==> src/rtl/net_msgs_pkg.sv <==
// net_msgs_pkg
//   Shared network message definitions used by the router and its endpoints.
//   Header layout (12 bits): dest[11:10], src[9:8], opaque[7:0].
//   Also carries the endpoint error-flag bit indices.
package net_msgs_pkg;

  localparam int NET_DEST_NBITS   = 2;
  localparam int NET_SRC_NBITS    = 2;
  localparam int NET_OPAQUE_NBITS = 8;
  localparam int NET_HDR_NBITS    = NET_DEST_NBITS + NET_SRC_NBITS + NET_OPAQUE_NBITS;

  typedef struct packed {
    logic [NET_DEST_NBITS-1:0]   dest;
    logic [NET_SRC_NBITS-1:0]    src;
    logic [NET_OPAQUE_NBITS-1:0] opaque;
  } net_hdr_t;

  // Endpoint sticky error flag bit positions
  localparam int NET_ERR_MISROUTE = 0;
  localparam int NET_ERR_SPURIOUS = 1;
  localparam int NET_ERR_NBITS    = 2;

endpackage

==> src/rtl/net_endpoint_tag_table.sv <==
// net_endpoint_tag_table
//   Small associative table of in-flight opaque tags for the endpoint adapter.
//   Only instantiated when NET_ENDPOINT_ADAPTER_TAG_CHECK_EN is defined.
//   Ports:
//     clk, reset   - clock, synchronous active-high reset (clears all entries)
//     alloc_en     - record alloc_tag in the lowest-index free entry
//     alloc_tag    - opaque to record
//     lookup_en    - search for lookup_tag; on a hit the matching entry is freed
//     lookup_tag   - opaque to search for
//     hit          - combinational: lookup_tag matches a live entry
//   Allocation and free in the same cycle always target different entries
//   (one is free, the other live), so both are honoured.
module net_endpoint_tag_table
  import net_msgs_pkg::*;
#(
  parameter int p_entries = 4
) (
  input  logic                        clk,
  input  logic                        reset,
  input  logic                        alloc_en,
  input  logic [NET_OPAQUE_NBITS-1:0] alloc_tag,
  input  logic                        lookup_en,
  input  logic [NET_OPAQUE_NBITS-1:0] lookup_tag,
  output logic                        hit
);

  localparam int IDX_W = (p_entries > 1) ? $clog2(p_entries) : 1;

  logic [p_entries-1:0]        valid_reg;
  logic [NET_OPAQUE_NBITS-1:0] tag_reg [p_entries];
  logic [p_entries-1:0]        match;
  logic [IDX_W-1:0]            alloc_idx;
  logic                        alloc_ok;
  logic [IDX_W-1:0]            free_idx;

  // Descending scan so the lowest qualifying index wins.
  always_comb begin
    alloc_idx = '0;
    alloc_ok  = 1'b0;
    free_idx  = '0;
    for (int i = p_entries - 1; i >= 0; i--) begin
      if (!valid_reg[i]) begin
        alloc_idx = IDX_W'(i);
        alloc_ok  = 1'b1;
      end
      if (match[i]) begin
        free_idx = IDX_W'(i);
      end
    end
  end

  assign hit = |match;

  genvar gi;
  generate
    for (gi = 0; gi < p_entries; gi++) begin : g_entry
      assign match[gi] = valid_reg[gi] && (tag_reg[gi] == lookup_tag);

      always_ff @(posedge clk) begin
        if (reset) begin
          valid_reg[gi] <= 1'b0;
          tag_reg[gi]   <= '0;
        end else if (alloc_en && alloc_ok && (alloc_idx == IDX_W'(gi))) begin
          valid_reg[gi] <= 1'b1;
          tag_reg[gi]   <= alloc_tag;
        end else if (lookup_en && hit && (free_idx == IDX_W'(gi))) begin
          valid_reg[gi] <= 1'b0;
        end
      end
    end
  endgenerate

endmodule

==> src/rtl/net_endpoint_adapter.sv <==
// net_endpoint_adapter
//   Terminal-side endpoint of the network. Builds headers for client requests
//   (src = p_router_id, opaque = rolling 8-bit tag) and injects them into the
//   router; accepts ejected messages, filters misrouted / unexpected ones and
//   hands good responses to the client. In-flight requests are bounded by
//   p_max_outstanding.
//   Optional feature: define NET_ENDPOINT_ADAPTER_TAG_CHECK_EN to match each
//   response's opaque against a table of injected tags; otherwise any
//   dest-matching response with a request outstanding is accepted.
//   Ports:
//     clk, reset                       - clock, synchronous active-high reset
//     req_dest/req_payload/req_val/req_rdy         - client request in
//     out_msg_hdr/out_msg_payload/out_val/out_rdy  - injection to router
//     in_msg_hdr/in_msg_payload/in_val/in_rdy      - ejection from router
//     resp_src/resp_opaque/resp_payload/resp_val/resp_rdy - response to client
//     err                              - sticky [0] misroute, [1] spurious
module net_endpoint_adapter
  import net_msgs_pkg::*;
#(
  parameter int p_router_id       = 0,
  parameter int p_payload_nbits   = 32,
  parameter int p_max_outstanding = 4
) (
  input  logic                        clk,
  input  logic                        reset,
  input  logic [NET_DEST_NBITS-1:0]   req_dest,
  input  logic [p_payload_nbits-1:0]  req_payload,
  input  logic                        req_val,
  output logic                        req_rdy,
  output logic [NET_HDR_NBITS-1:0]    out_msg_hdr,
  output logic [p_payload_nbits-1:0]  out_msg_payload,
  output logic                        out_val,
  input  logic                        out_rdy,
  input  logic [NET_HDR_NBITS-1:0]    in_msg_hdr,
  input  logic [p_payload_nbits-1:0]  in_msg_payload,
  input  logic                        in_val,
  output logic                        in_rdy,
  output logic [NET_SRC_NBITS-1:0]    resp_src,
  output logic [NET_OPAQUE_NBITS-1:0] resp_opaque,
  output logic [p_payload_nbits-1:0]  resp_payload,
  output logic                        resp_val,
  input  logic                        resp_rdy,
  output logic [NET_ERR_NBITS-1:0]    err
);

  localparam int OUT_W = $clog2(p_max_outstanding + 1);

  // Inject register
  net_hdr_t                    out_hdr_reg;
  logic [p_payload_nbits-1:0]  out_payload_reg;
  logic                        out_val_reg;
  logic [NET_OPAQUE_NBITS-1:0] tag_reg;

  // Eject register
  logic [NET_SRC_NBITS-1:0]    resp_src_reg;
  logic [NET_OPAQUE_NBITS-1:0] resp_opaque_reg;
  logic [p_payload_nbits-1:0]  resp_payload_reg;
  logic                        resp_val_reg;

  logic [OUT_W-1:0]            outstanding_reg;
  logic [OUT_W-1:0]            outstanding_next;
  logic [NET_ERR_NBITS-1:0]    err_reg;
  logic [NET_ERR_NBITS-1:0]    err_next;

  logic     req_xfer;
  logic     out_xfer;
  logic     in_xfer;
  logic     resp_xfer;
  net_hdr_t in_hdr;
  net_hdr_t new_hdr;
  logic     dest_ok;
  logic     credit_ok;
  logic     resp_good;

  assign in_hdr  = net_hdr_t'(in_msg_hdr);
  assign dest_ok = (in_hdr.dest == NET_DEST_NBITS'(p_router_id));

  assign req_rdy   = (!out_val_reg || out_rdy) &&
                     (outstanding_reg < OUT_W'(p_max_outstanding));
  assign in_rdy    = !resp_val_reg || resp_rdy;

  assign req_xfer  = req_val && req_rdy;
  assign out_xfer  = out_val_reg && out_rdy;
  assign in_xfer   = in_val && in_rdy;
  assign resp_xfer = resp_val_reg && resp_rdy;

  assign new_hdr.dest   = req_dest;
  assign new_hdr.src    = NET_SRC_NBITS'(p_router_id);
  assign new_hdr.opaque = tag_reg;

`ifdef NET_ENDPOINT_ADAPTER_TAG_CHECK_EN
  logic tag_hit;

  net_endpoint_tag_table #(
    .p_entries (p_max_outstanding)
  ) u_tag_table (
    .clk        (clk),
    .reset      (reset),
    .alloc_en   (req_xfer),
    .alloc_tag  (tag_reg),
    .lookup_en  (in_xfer && dest_ok),
    .lookup_tag (in_hdr.opaque),
    .hit        (tag_hit)
  );

  // Live entries equal outstanding requests, so a hit implies credit.
  assign credit_ok = tag_hit;
`else
  // A request accepted this very cycle counts as outstanding for the check.
  assign credit_ok = (outstanding_reg != '0) || req_xfer;
`endif

  assign resp_good = in_xfer && dest_ok && credit_ok;

  always_comb begin
    outstanding_next = outstanding_reg;
    case ({req_xfer, resp_good})
      2'b10:   outstanding_next = outstanding_reg + 1'b1;
      2'b01:   outstanding_next = outstanding_reg - 1'b1;
      default: outstanding_next = outstanding_reg;
    endcase
  end

  always_comb begin
    err_next = err_reg;
    if (in_xfer && !dest_ok) begin
      err_next[NET_ERR_MISROUTE] = 1'b1;
    end
    if (in_xfer && dest_ok && !credit_ok) begin
      err_next[NET_ERR_SPURIOUS] = 1'b1;
    end
  end

  always_ff @(posedge clk) begin
    if (reset) begin
      out_hdr_reg      <= '0;
      out_payload_reg  <= '0;
      out_val_reg      <= 1'b0;
      tag_reg          <= '0;
      resp_src_reg     <= '0;
      resp_opaque_reg  <= '0;
      resp_payload_reg <= '0;
      resp_val_reg     <= 1'b0;
      outstanding_reg  <= '0;
      err_reg          <= '0;
    end else begin
      if (req_xfer) begin
        out_hdr_reg     <= new_hdr;
        out_payload_reg <= req_payload;
        out_val_reg     <= 1'b1;
        tag_reg         <= tag_reg + 1'b1;  // wraps 255 -> 0
      end else if (out_xfer) begin
        out_val_reg <= 1'b0;
      end

      if (resp_good) begin
        resp_src_reg     <= in_hdr.src;
        resp_opaque_reg  <= in_hdr.opaque;
        resp_payload_reg <= in_msg_payload;
        resp_val_reg     <= 1'b1;
      end else if (resp_xfer) begin
        resp_val_reg <= 1'b0;
      end

      outstanding_reg <= outstanding_next;
      err_reg         <= err_next;
    end
  end

  assign out_msg_hdr     = out_hdr_reg;
  assign out_msg_payload = out_payload_reg;
  assign out_val         = out_val_reg;
  assign resp_src        = resp_src_reg;
  assign resp_opaque     = resp_opaque_reg;
  assign resp_payload    = resp_payload_reg;
  assign resp_val        = resp_val_reg;
  assign err             = err_reg;

endmodule

==> config.mk <==
export PLATFORM = asap7
export DESIGN_NAME = net_endpoint_adapter
export DESIGN_NICKNAME = d
export VERILOG_FILES = /design/src/rtl/net_msgs_pkg.sv /design/src/rtl/net_endpoint_tag_table.sv /design/src/rtl/net_endpoint_adapter.sv
export SDC_FILE = /design/constraint.sdc
export NUM_CORES = 1
export LEC_CHECK = 0
export BUFFER_PORTS_ARGS = -buffer_cell BUFx4_ASAP7_75t_R
export CORE_AREA = 1 1 13.3 13.5
export CORNER = BC
export DETAILED_ROUTE_END_ITERATION = 8
export DIE_AREA = 0 0 14.3 14.5
export GPL_ROUTABILITY_DRIVEN = 0
export PLACE_DENSITY = 0.77
export SKIP_LAST_GASP = 1
export SLEW_MARGIN = 10
export SYNTH_ARGS = -nofsm -noshare
export SYNTH_HDL_FRONTEND = slang
export SYNTH_SLANG_ARGS = --single-unit
export TNS_END_PERCENT = 50
==> constraint.sdc <==
# times in ps, capacitances in fF
create_clock -name clk -period 240 [get_ports clk]
set_clock_uncertainty 15 [all_clocks]
set_input_delay 60 -clock clk [delete_from_list [all_inputs] [get_ports clk]]
set_output_delay 60 -clock clk [all_outputs]
set_load 3 [all_outputs]
**Word-level counts from Yosys, hierarchy flattened**

Cells that the tools add are included.

- $add $sub $neg: 3
- Magnitude comparators: 1
- Equal/unequal tests: 2
- Multiplexer cells: 5
- Reduce and logical (&&, ||, !) cells: 21

Operator list:

| kind | number |
|---|---|
| 1-bit logical AND | 9 |
| 8-bit by 1-bit adder with 8-bit output (second input constant) | 1 |
| 3-bit one-hot mux with 2 select lines | 1 |
| 2-bit nonzero test | 3 |
| 1-bit zero test | 4 |
| 1-bit 2-to-1 mux | 4 |
| 3-bit by 1-bit adder with 3-bit output (second input constant) | 1 |
| 1-bit logical OR | 3 |
| 3-bit less-than comparator (second input constant) | 1 |
| 3-bit nonzero test | 1 |
| 3-bit by 1-bit subtractor with 3-bit output (second input constant) | 1 |
| 2-bit by 1-bit equality test with 1-bit output (second input constant) | 1 |
| 2-bit equality test (second input constant) | 1 |
| 2-bit zero test | 1 |

- Bits in registers: 99
- Input bits: 84
- Logic and storage cells: 44

**Longest topological paths before layout**

Gate-level depths: netlist of the first run.

- Depth in word-level cells: 8
- Depth in mapped cells: 6
- Gate-level depth less buffers: 4

**Worst setup path after synthesis of the first run**

Ideal clock, no wire load.

- Path type: in2reg
- Start point: input port req_val
- End point: register resp_opaque_reg[0] (netlist: resp_opaque[0])
- Library setup time: 10.1 ps
- Data arrival time: 188.1 ps
- Required time: 214.9 ps
- Path slack: 26.8 ps
- Stages: 6
- Buffers on the path: 2
- Cell sequence: OA211x2 -> BUFx6f -> OA211x2 -> BUFx6f -> OR2x2 -> OA211x2

- Longest elaborated chain between the ends: 3

Ends and longest elaborated chain:

| element | RTL line | source |
|---|---|---|
| start: declaration | net_endpoint_adapter.sv:28 | `input logic req_val,` |
| 1-bit logical AND | net_endpoint_adapter.sv:82 | `assign req_xfer = req_val && req_rdy;` |
| 1-bit logical OR | net_endpoint_adapter.sv:110 | `assign credit_ok = (outstanding_reg != '0) \|\| req_xfer;` |
| 1-bit logical AND | net_endpoint_adapter.sv:113 | `assign resp_good = in_xfer && dest_ok && credit_ok;` |
| end signal: assignment | net_endpoint_adapter.sv:158 | `resp_opaque_reg <= in_hdr.opaque;` |
| end: declaration | net_endpoint_adapter.sv:56 | `logic [NET_OPAQUE_NBITS-1:0] resp_opaque_reg;` |

No other way between the ends.
A chain may end at the register's enable or synchronous reset.

**Worst setup path after layout of the first run**

- Start point: register outstanding_reg[2]
- End point: output port req_rdy

- Longest elaborated chain between the ends: 2

Ends and longest elaborated chain:

| element | RTL line | source |
|---|---|---|
| start: declaration | net_endpoint_adapter.sv:60 | `logic [OUT_W-1:0] outstanding_reg;` |
| start signal: assignment | net_endpoint_adapter.sv:165 | `outstanding_reg <= outstanding_next;` |
| 3-bit less-than comparator | net_endpoint_adapter.sv:79 | `(outstanding_reg < OUT_W'(p_max_outstanding));` |
| 1-bit logical AND | net_endpoint_adapter.sv:78 | `assign req_rdy = (!out_val_reg \|\| out_rdy) &&` |
| end: declaration | net_endpoint_adapter.sv:29 | `output logic req_rdy,` |

No other way between the ends.

==> reports/results.tsv, run 1 <==
metric	value	unit
ratio of final minimum period to clock period	0.923	
R2R Setup Slk	27	ps
clock sink total	99	
cell area after placement	77.9	sq um
cell breakdown of the critical path	BUFx3 > OA21x2 > BUFx4	
HPWL after DPL	1.01	mm
uppermost layer routed	M5	
most frequently used cell type in the post-synthesis netlist	DFFHQNx1_ASAP7_75t_R	
outcome	completed	
Max clock buf depth	2	
maximum fanout along the worst path	4	
Critical Path Sink Type	output port	
Std-Cell Rows	46	
Seq/Total Area, Yosys	0.488	
slowest cell on the critical path	DFFHQNx1_ASAP7_75t_R	
first-iteration detailed-routing DRC count	78	
Cell variety after synth	21	
CP bufs+invs	2	
Gate Count Post-Synth	455	
Diodes inserted	0	
count of cells along the worst register-to-register path	5	
most frequently used flop master after synthesis	DFFHQNx1_ASAP7_75t_R	
critical path class	reg2out	
nature of the critical path startpoint	flip-flop	
cell depth of the worst hold path	2	
Area contributors post-synth	DFFHQNx1_ASAP7_75t_R (49%), OA211x2_ASAP7_75t_R (17%), OR2x2_ASAP7_75t_R (12%), INVx1_ASAP7_75t_R (7.0%), BUFx2_ASAP7_75t_R (3.3%)	
die boundary width	14.3	um
wirelength, routed	1.34	mm
clock tree from TritonCTS	built	
post-layout minimum cycle time	222	ps
count of endpoints failing hold in the final timing report	0	
root buf cell	BUFx4_ASAP7_75t_R	
number of top-level pins	176	
Buffers on Ports	173	
Detailed Routing Iterations Pass 1	2	
VDD IR-drop max	5.89	mV
maximum clock frequency	4510	MHz
maximum cell stage delay along the critical path	41	ps
CTS HTree Levels	3	
CTS hold repair buffers	0	
number of gates given a new drive strength after cts	0	
leakage component of the power	54.7	nW
post-detailed-route DRC marker count	0	
proportion of synthesized flip-flops having asynchronous set or reset	0	
clock-pin slew of the registers on the worst-case setup and hold paths	22	ps
Worst slew margin	0.679	
Die Y-Extent	14.5	um
gate family responsible for the most delay along the worst path	flip-flops	
share of final-layout standard cells stronger than drive strength 1	0.617	
average wire length per cell after detail routing	1.87	um
final count of negative-setup-slack endpoints	0	
fin area	79.9	sq um
Clk Latency, worst-skew pair	49	ps
ranking of synthesized cells by instance count	DFFHQNx1_ASAP7_75t_R (99), INVx1_ASAP7_75t_R (94), OA211x2_ASAP7_75t_R (87)	
sum of M3 wire segment lengths after detailed routing	619	um
M2 Wirelength	473	um
Worst path depth	3	
Avg Synthesized Cell Area	0.130	sq um
worst hold path class	in2reg	
final net count	701	
critical path data arrival time	147	ps
area inside the core boundary	152	sq um
Setup Fix Bufs, Post-CTS	0	
post-synthesis register bit count	99	
maximum number of pins on one net before global-route repair	56	
Sequential Power Share	0.482	
Worst EP required	165	ps
Initial Utilization	0.389	
count of vias placed by the detailed router	4436	
area of the die	207	sq um
switching part of the total	0.250	
design internal power	1.06	mW
reported net switching power	0.352	mW
remaining number of nets flagged by the antenna check after routing	0	
Ys Warns	1	
number of global-route vias before repair	4437	
summed negative setup slack over all endpoints	0	ps
gr ovfl total	0	
average vias per placed instance	6.21	
clock buffers created by TritonCTS	9	
area added between synthesis and finish	35.1	%
Slew Viols, Final	0	
overall power after layout	1.41	mW
Synth top area share	0.488	
number of maximum-capacitance constraint violations	0	
global-route total usage across every layer	0.0781	
setup repair after global routing missed its margin	false	
wire length of the first global-routing pass	2.08	mm
area of the mapped netlist	59.2	sq um
cell type with the highest aggregate area in the netlist	DFFHQNx1_ASAP7_75t_R	
Logic pwr share	0.218	
power density of the placed cells	17600	nW/um^2
actual transition at the worst max-transition pin	103	ps
clock group share of total power	0.300	
M4 WL post-DR	97	um
[cell type report]
class	instances	area [sq um]
repair buffers	182	18.7
fillers	744	72.3
well taps	92	2.68
tie cells	2	0.0875
flip-flops and latches	99	28.9
inverters	94	4.11
clock inverters	1	0.117
multi-input cells	229	23.4
clock buffers	15	1.97
[kinds of logic after synthesis]
logic type | Yosys count | synth area share
buffers and inverters | 126 | 0.115
and+or+nand+nor | 119 | 0.180
AOI/OAI and AO/OA | 106 | 0.205
DFF | 99 | 0.488
xor gates and xnor gates | 4 | 0.0108
other | 1 | 0.000739
[power by group through the flow]
stage,registers [mW],clock network (mW),logic [mW]
6_report,0.678,0.423,0.307
5_1_grt,0.680,0.444,0.319
2_1_floorplan,0.701,0,0.189
4_1_cts,0.678,0.428,0.309
3_3_place_gp,0.702,0,0.304
3_5_place_dp,0.703,0,0.308
[metrics by stage]
step	setup WS, ps	util	hold WS (ps)	std cells
6_report	18.5	0.525	7.45	714
5_1_grt	12.3	0.525	4.36	714
4_1_cts	16.7	0.525	5.51	714
3_5_place_dp	1.68	0.511	26.0	698
3_3_place_gp	2.72	0.511	25.9	698
2_1_floorplan	26.8	-	24.2	456
[cell usage in the layout (no fill, tap or decap), types with 3 or more instances in the layout]
| cell type | count |
|---|---|
| BUFx4_ASAP7_75t_R | 182 |
| NAND2x1_ASAP7_75t_R | 12 |
| INVx1_ASAP7_75t_R | 94 |
| XNOR2x2_ASAP7_75t_R | 4 |
| OR4x1_ASAP7_75t_R | 3 |
| AND3x1_ASAP7_75t_R | 5 |
| NOR2x1_ASAP7_75t_R | 7 |
| AND4x1_ASAP7_75t_R | 3 |
| OR2x2_ASAP7_75t_R | 81 |
| DFFHQNx1_ASAP7_75t_R | 99 |
| BUFx6f_ASAP7_75t_R | 4 |
| OA211x2_ASAP7_75t_R | 87 |
| AND2x2_ASAP7_75t_R | 5 |
| AOI21x1_ASAP7_75t_R | 4 |
| AO21x1_ASAP7_75t_R | 4 |
| BUFx3_ASAP7_75t_R | 5 |
| OA21x2_ASAP7_75t_R | 9 |
[metal layers]
layer,GRT usage,vias to the layer above
M1,-,1778
M7,0,-
M6,0,0
M5,0.0551,0
M2,0.154,2250
M4,0.0257,138
M3,0.151,270
[worst paths after layout]
check	start	to
worst max register to register	resp_val$_SDFFE_PP0P_	resp_opaque[4]$_SDFFE_PP0P_
worst max-delay path	outstanding_reg[2]$_SDFFE_PP0P_	req_rdy
worst min-delay path	reset	out_msg_hdr[0]$_SDFFE_PP0P_
worst min register to register	tag_reg[5]$_SDFFE_PP0P_	tag_reg[5]$_SDFFE_PP0P_
Power figures use the tool's default switching activity.
==> run 2, diff against run 1 <==
--- a/config.mk
+++ b/config.mk
@@ -8,6 +8,7 @@
 export BUFFER_PORTS_ARGS = -buffer_cell BUFx4_ASAP7_75t_R
 export CORE_AREA = 1 1 13.3 13.5
 export CORNER = BC
+export CTS_BUF_LIST = BUFx16f_ASAP7_75t_R
 export DETAILED_ROUTE_END_ITERATION = 8
 export DIE_AREA = 0 0 14.3 14.5
 export GPL_ROUTABILITY_DRIVEN = 0
==> reports/results.tsv, run 2 (synthesized netlist as in run 1, its figures left out) <==
metric	value	unit
outcome	completed	
remaining number of nets flagged by the antenna check after routing	0	
leakage component of the power	56.5	nW
root buf cell	BUFx16f_ASAP7_75t_R	
summed negative setup slack over all endpoints	0	ps
post-detailed-route DRC marker count	0	
gr ovfl total	0	
worst hold path class	in2reg	
Buffers on Ports	173	
area added between synthesis and finish	37.7	%
Clk Latency, worst-skew pair	38	ps
startpoint of the tightest hold check path	reset	
Detailed Routing Iterations Pass 1	3	
M3 usage in global routing	0.150	
Std-Cell Rows	46	
Initial Utilization	0.389	
Reg-to-Reg End	resp_opaque[4]$_SDFFE_PP0P_	
Worst EP required	258	ps
global route hottest layer	M2	
count of vias placed by the detailed router	4398	
Die Y-Extent	14.5	um
commonest non-fill, non-tap cells in the layout	BUFx4_ASAP7_75t_R (173), DFFHQNx1_ASAP7_75t_R (99), INVx1_ASAP7_75t_R (96)	
post-layout minimum cycle time	213	ps
nature of the critical path startpoint	flip-flop	
number of maximum-capacitance constraint violations	0	
Critical Path Sink Type	flip-flop	
Max clock buf depth	2	
number of global-route vias before repair	4430	
destination of the worst hold path	out_msg_hdr[0]$_SDFFE_PP0P_	
post-route core utilization	0.535	
maximum fanout along the worst path	35	
Slew Viols, Final	0	
die boundary width	14.3	um
most frequent standard cell in the layout excluding fill and tap cells	BUFx4_ASAP7_75t_R	
cell area after placement	77.9	sq um
first-iteration detailed-routing DRC count	67	
count of cells along the worst register-to-register path	5	
share of final-layout standard cells stronger than drive strength 1	0.614	
HPWL after DPL	1.01	mm
clock sink total	99	
maximum clock frequency	4700	MHz
count of endpoints failing hold in the final timing report	0	
routing usage on M2	0.154	
actual transition at the worst max-transition pin	112	ps
VDD IR-drop max	8.53	mV
wire length of the first global-routing pass	2.07	mm
R2R Setup Slk	27	ps
number of gates given a new drive strength after cts	0	
clock buffers created by TritonCTS	9	
cell depth of the worst hold path	2	
Diodes inserted	0	
critical path data arrival time	231	ps
average wire length per cell after detail routing	1.86	um
clock-pin slew of the registers on the worst-case setup and hold paths	11	ps
M4 usage	0.0262	
area of the die	207	sq um
Worst slew margin	0.650	
CTS HTree Levels	3	
area inside the core boundary	152	sq um
setup repair after global routing missed its margin	false	
critical path class	reg2reg	
maximum number of pins on one net before global-route repair	56	
fin area	81.4	sq um
Setup Fix Bufs, Post-CTS	0	
launch point of the worst reg-to-reg path	resp_val$_SDFFE_PP0P_	
ratio of final minimum period to clock period	0.887	
final net count	701	
CTS hold repair buffers	0	
wirelength, routed	1.33	mm
power density of the placed cells	20100	nW/um^2
global-route total usage across every layer	0.0776	
number of top-level pins	176	
clock tree from TritonCTS	built	
final count of negative-setup-slack endpoints	0	
average vias per placed instance	6.16	
[run 2: how the worst max path moves through the flow]
stage | startpoint | end | slack [ps] | cells after the start
2_1_floorplan | req_val | resp_opaque[0]$_SDFFE_PP0P_ | 27 | 6
3_3_place_gp | req_val | out_msg_payload[29]$_SDFFE_PP0P_ | 3 | 6
3_5_place_dp | req_val | out_msg_payload[28]$_SDFFE_PP0P_ | 2 | 6
4_1_cts | outstanding_reg[2]$_SDFFE_PP0P_ | req_rdy | 31 | 3
5_1_grt | resp_val$_SDFFE_PP0P_ | resp_opaque[0]$_SDFFE_PP0P_ | 26 | 5
6_report | resp_val$_SDFFE_PP0P_ | resp_opaque[4]$_SDFFE_PP0P_ | 27 | 5
[run 2: worst max-delay path: stages (launching register included)]
cell and delay, ps:
DFFHQNx1_ASAP7_75t_R 44, OA21x2_ASAP7_75t_R 26, OA211x2_ASAP7_75t_R 37, BUFx6f_ASAP7_75t_R 20, OR2x2_ASAP7_75t_R 26, OA211x2_ASAP7_75t_R 25
[run 2: power breakdown]
part	internal [mW]	total (mW)	leakage, nW	switching (mW)
sequential	0.672	0.686	16.1	0.0134
combinational	0.183	0.307	36.9	0.123
clock	0.387	0.642	3.49	0.254
[run 2: cell type report]
type / instances / area, sq um
fillers: 741 / 70.8
tie cells: 2 / 0.0875
clock inverters: 6 / 0.379
clock buffers: 10 / 3.21
flip-flops and latches: 99 / 28.9
inverters: 94 / 4.11
multi-input cells: 229 / 23.4
well taps: 92 / 2.68
repair buffers: 182 / 18.7
[run 2: layer usage]
metal	wire (um)	vias up
M7	0	-
M5	144	0
M6	0	0
M4	100	138
M2	470	2219
M1	-	1778
M3	613	263
[run 2: stage by stage]
step | setup slack, ps | hold slack (ps) | instances | power, mW
after floorplan | 26.8 | 24.2 | 456 | 0.891
after global placement | 2.72 | 25.9 | 698 | 1.01
after detailed placement | 1.68 | 26.0 | 698 | 1.01
after CTS | 31.0 | 18.0 | 714 | 1.64
after global routing | 25.5 | 19.2 | 714 | 1.67
final | 27.0 | 19.7 | 714 | 1.63
==> run 3, diff against run 2 <==
--- a/config.mk
+++ b/config.mk
@@ -6,13 +6,12 @@
 export NUM_CORES = 1
 export LEC_CHECK = 0
 export BUFFER_PORTS_ARGS = -buffer_cell BUFx4_ASAP7_75t_R
-export CORE_AREA = 1 1 13.3 13.5
+export CORE_AREA = 1 1 10.3 14.2
 export CORNER = BC
-export CTS_BUF_LIST = BUFx16f_ASAP7_75t_R
 export DETAILED_ROUTE_END_ITERATION = 8
-export DIE_AREA = 0 0 14.3 14.5
+export DIE_AREA = 0 0 11.3 15.2
 export GPL_ROUTABILITY_DRIVEN = 0
-export PLACE_DENSITY = 0.77
+export PLACE_DENSITY = 0.9
 export SKIP_LAST_GASP = 1
 export SLEW_MARGIN = 10
 export SYNTH_ARGS = -nofsm -noshare
==> reports/results.tsv, run 3 (synthesized netlist as in run 1, its figures left out) <==
metric	value	unit
commonest non-fill, non-tap cells in the layout	BUFx4_ASAP7_75t_R (182), DFFHQNx1_ASAP7_75t_R (99), INVx1_ASAP7_75t_R (94)	
Initial Utilization	0.494	
worst hold path class	in2reg	
maximum fanout along the worst path	5	
startpoint of the tightest hold check path	reset	
root buf cell	BUFx4_ASAP7_75t_R	
critical path class	reg2out	
total instance count after detailed placement	704	
final net count	703	
clock-pin slew of the registers on the worst-case setup and hold paths	20	ps
Clk Latency, worst-skew pair	48	ps
clock tree from TritonCTS	built	
number of standard cells in the final layout excluding fillers	720	
share of final-layout standard cells stronger than drive strength 1	0.619	
Worst EP required	165	ps
area inside the core boundary	120	sq um
Std-Cell Rows	48	
HPWL after DPL	1.05	mm
average wire length per cell after detail routing	1.88	um
outcome	completed	
area of the die	172	sq um
summed negative setup slack over all endpoints	0	ps
Critical Path Sink Type	output port	
CTS hold repair buffers	0	
power density of the placed cells	17100	nW/um^2
Die Y-Extent	15.2	um
final count of negative-setup-slack endpoints	0	
clock buffers created by TritonCTS	9	
launch point of the worst reg-to-reg path	outstanding_reg[2]$_SDFFE_PP0P_	
gr ovfl total	0	
most frequent standard cell in the layout excluding fill and tap cells	BUFx4_ASAP7_75t_R	
cell depth of the worst hold path	2	
Max clock buf depth	2	
destination of the worst hold path	resp_val$_SDFFE_PP0P_	
filler cell count	623	
post-layout minimum cycle time	218	ps
overall power after layout	1.37	mW
Slew Viols, Final	0	
Buffers on Ports	173	
number of top-level pins	176	
ratio of final minimum period to clock period	0.909	
setup repair after global routing missed its margin	false	
count of cells along the worst register-to-register path	5	
Setup Fix Bufs, Post-CTS	0	
count of vias placed by the detailed router	4484	
global-route total usage across every layer	0.0966	
area added between synthesis and finish	35.5	%
nature of the critical path startpoint	flip-flop	
Worst slew margin	0.780	
first-iteration detailed-routing DRC count	105	
number of maximum-capacitance constraint violations	0	
average vias per placed instance	6.23	
actual transition at the worst max-transition pin	70.2	ps
number of global-route vias before repair	4489	
maximum number of pins on one net before global-route repair	60	
register area	28.9	sq um
critical path data arrival time	143	ps
Diodes inserted	0	
post-detailed-route DRC marker count	0	
R2R Setup Slk	33	ps
clock sink total	99	
Reg-to-Reg End	out_msg_payload[16]$_SDFFE_PP0P_	
count of endpoints failing hold in the final timing report	0	
wirelength, routed	1.35	mm
remaining number of nets flagged by the antenna check after routing	0	
die boundary width	11.3	um
CTS HTree Levels	3	
wire length of the first global-routing pass	2.11	mm
VDD IR-drop max	4.49	mV
leakage component of the power	54.7	nW
area taken by multi-input logic gates	23.4	sq um
Detailed Routing Iterations Pass 1	4	
maximum clock frequency	4580	MHz
number of gates given a new drive strength after cts	0	
==> run 3: final cells by class <==
class | count | share of cell area
clock buffer | 14 | 0.0211
multi-input combinational | 229 | 0.292
clock inverter | 2 | 0.00218
timing repair buffer | 184 | 0.237
tap | 96 | 0.0349
sequential | 99 | 0.360
inverter | 94 | 0.0513
tie | 2 | 0.00109
==> run 3: worst max-delay path, cell delays in order, from the launching register on <==
cell and delay, ps:
DFFHQNx1_ASAP7_75t_R 51, OA21x2_ASAP7_75t_R 23, BUFx4_ASAP7_75t_R 21
==> run 3: power breakdown <==
group	total (mW)	internal [mW]	switching (mW)
clock network	0.384	0.177	0.207
logic	0.310	0.184	0.125
registers	0.678	0.665	0.0137
==> run 3: per-layer routing <==
layer,track usage,wire length [um],vias up,part of all wire
M7,0,0,-,0
M6,0,0,0,0
M2,0.178,428,2262,0.32
M4,0.0289,112,135,0.083
M1,-,-,1782,-
M3,0.205,677,305,0.50
M5,0.0587,133,0,0.098
==> run 3: metrics by stage <==
| stage | utilization | hold slack [ps] | setup WS (ps) | cell area [sq um] |
|---|---|---|---|---|
| final | 0.670 | 9.38 | 21.8 | 80.1 |
| after global routing | 0.670 | 6.73 | 15.8 | 80.1 |
| after CTS | 0.670 | 8.23 | 20.4 | 80.1 |
| after detailed placement | 0.654 | 27.2 | 10.7 | 78.3 |
| after global placement | 0.654 | 25.6 | 13.5 | 78.3 |
| after floorplan | - | 24.2 | 26.8 | 59.2 |
==> run 3: worst max-delay path by stage <==
| stage | start | end | slack [ps] | cells past startpoint |
|---|---|---|---|---|
| after floorplan | req_val | resp_opaque[0]$_SDFFE_PP0P_ | 27 | 6 |
| after global placement | req_val | out_msg_payload[15]$_SDFFE_PP0P_ | 13 | 6 |
| after detailed placement | req_val | out_msg_payload[9]$_SDFFE_PP0P_ | 11 | 6 |
| after CTS | outstanding_reg[2]$_SDFFE_PP0P_ | req_rdy | 20 | 2 |
| after global routing | out_val$_SDFFE_PP0P_ | req_rdy | 16 | 2 |
| final | outstanding_reg[2]$_SDFFE_PP0P_ | req_rdy | 22 | 2 |
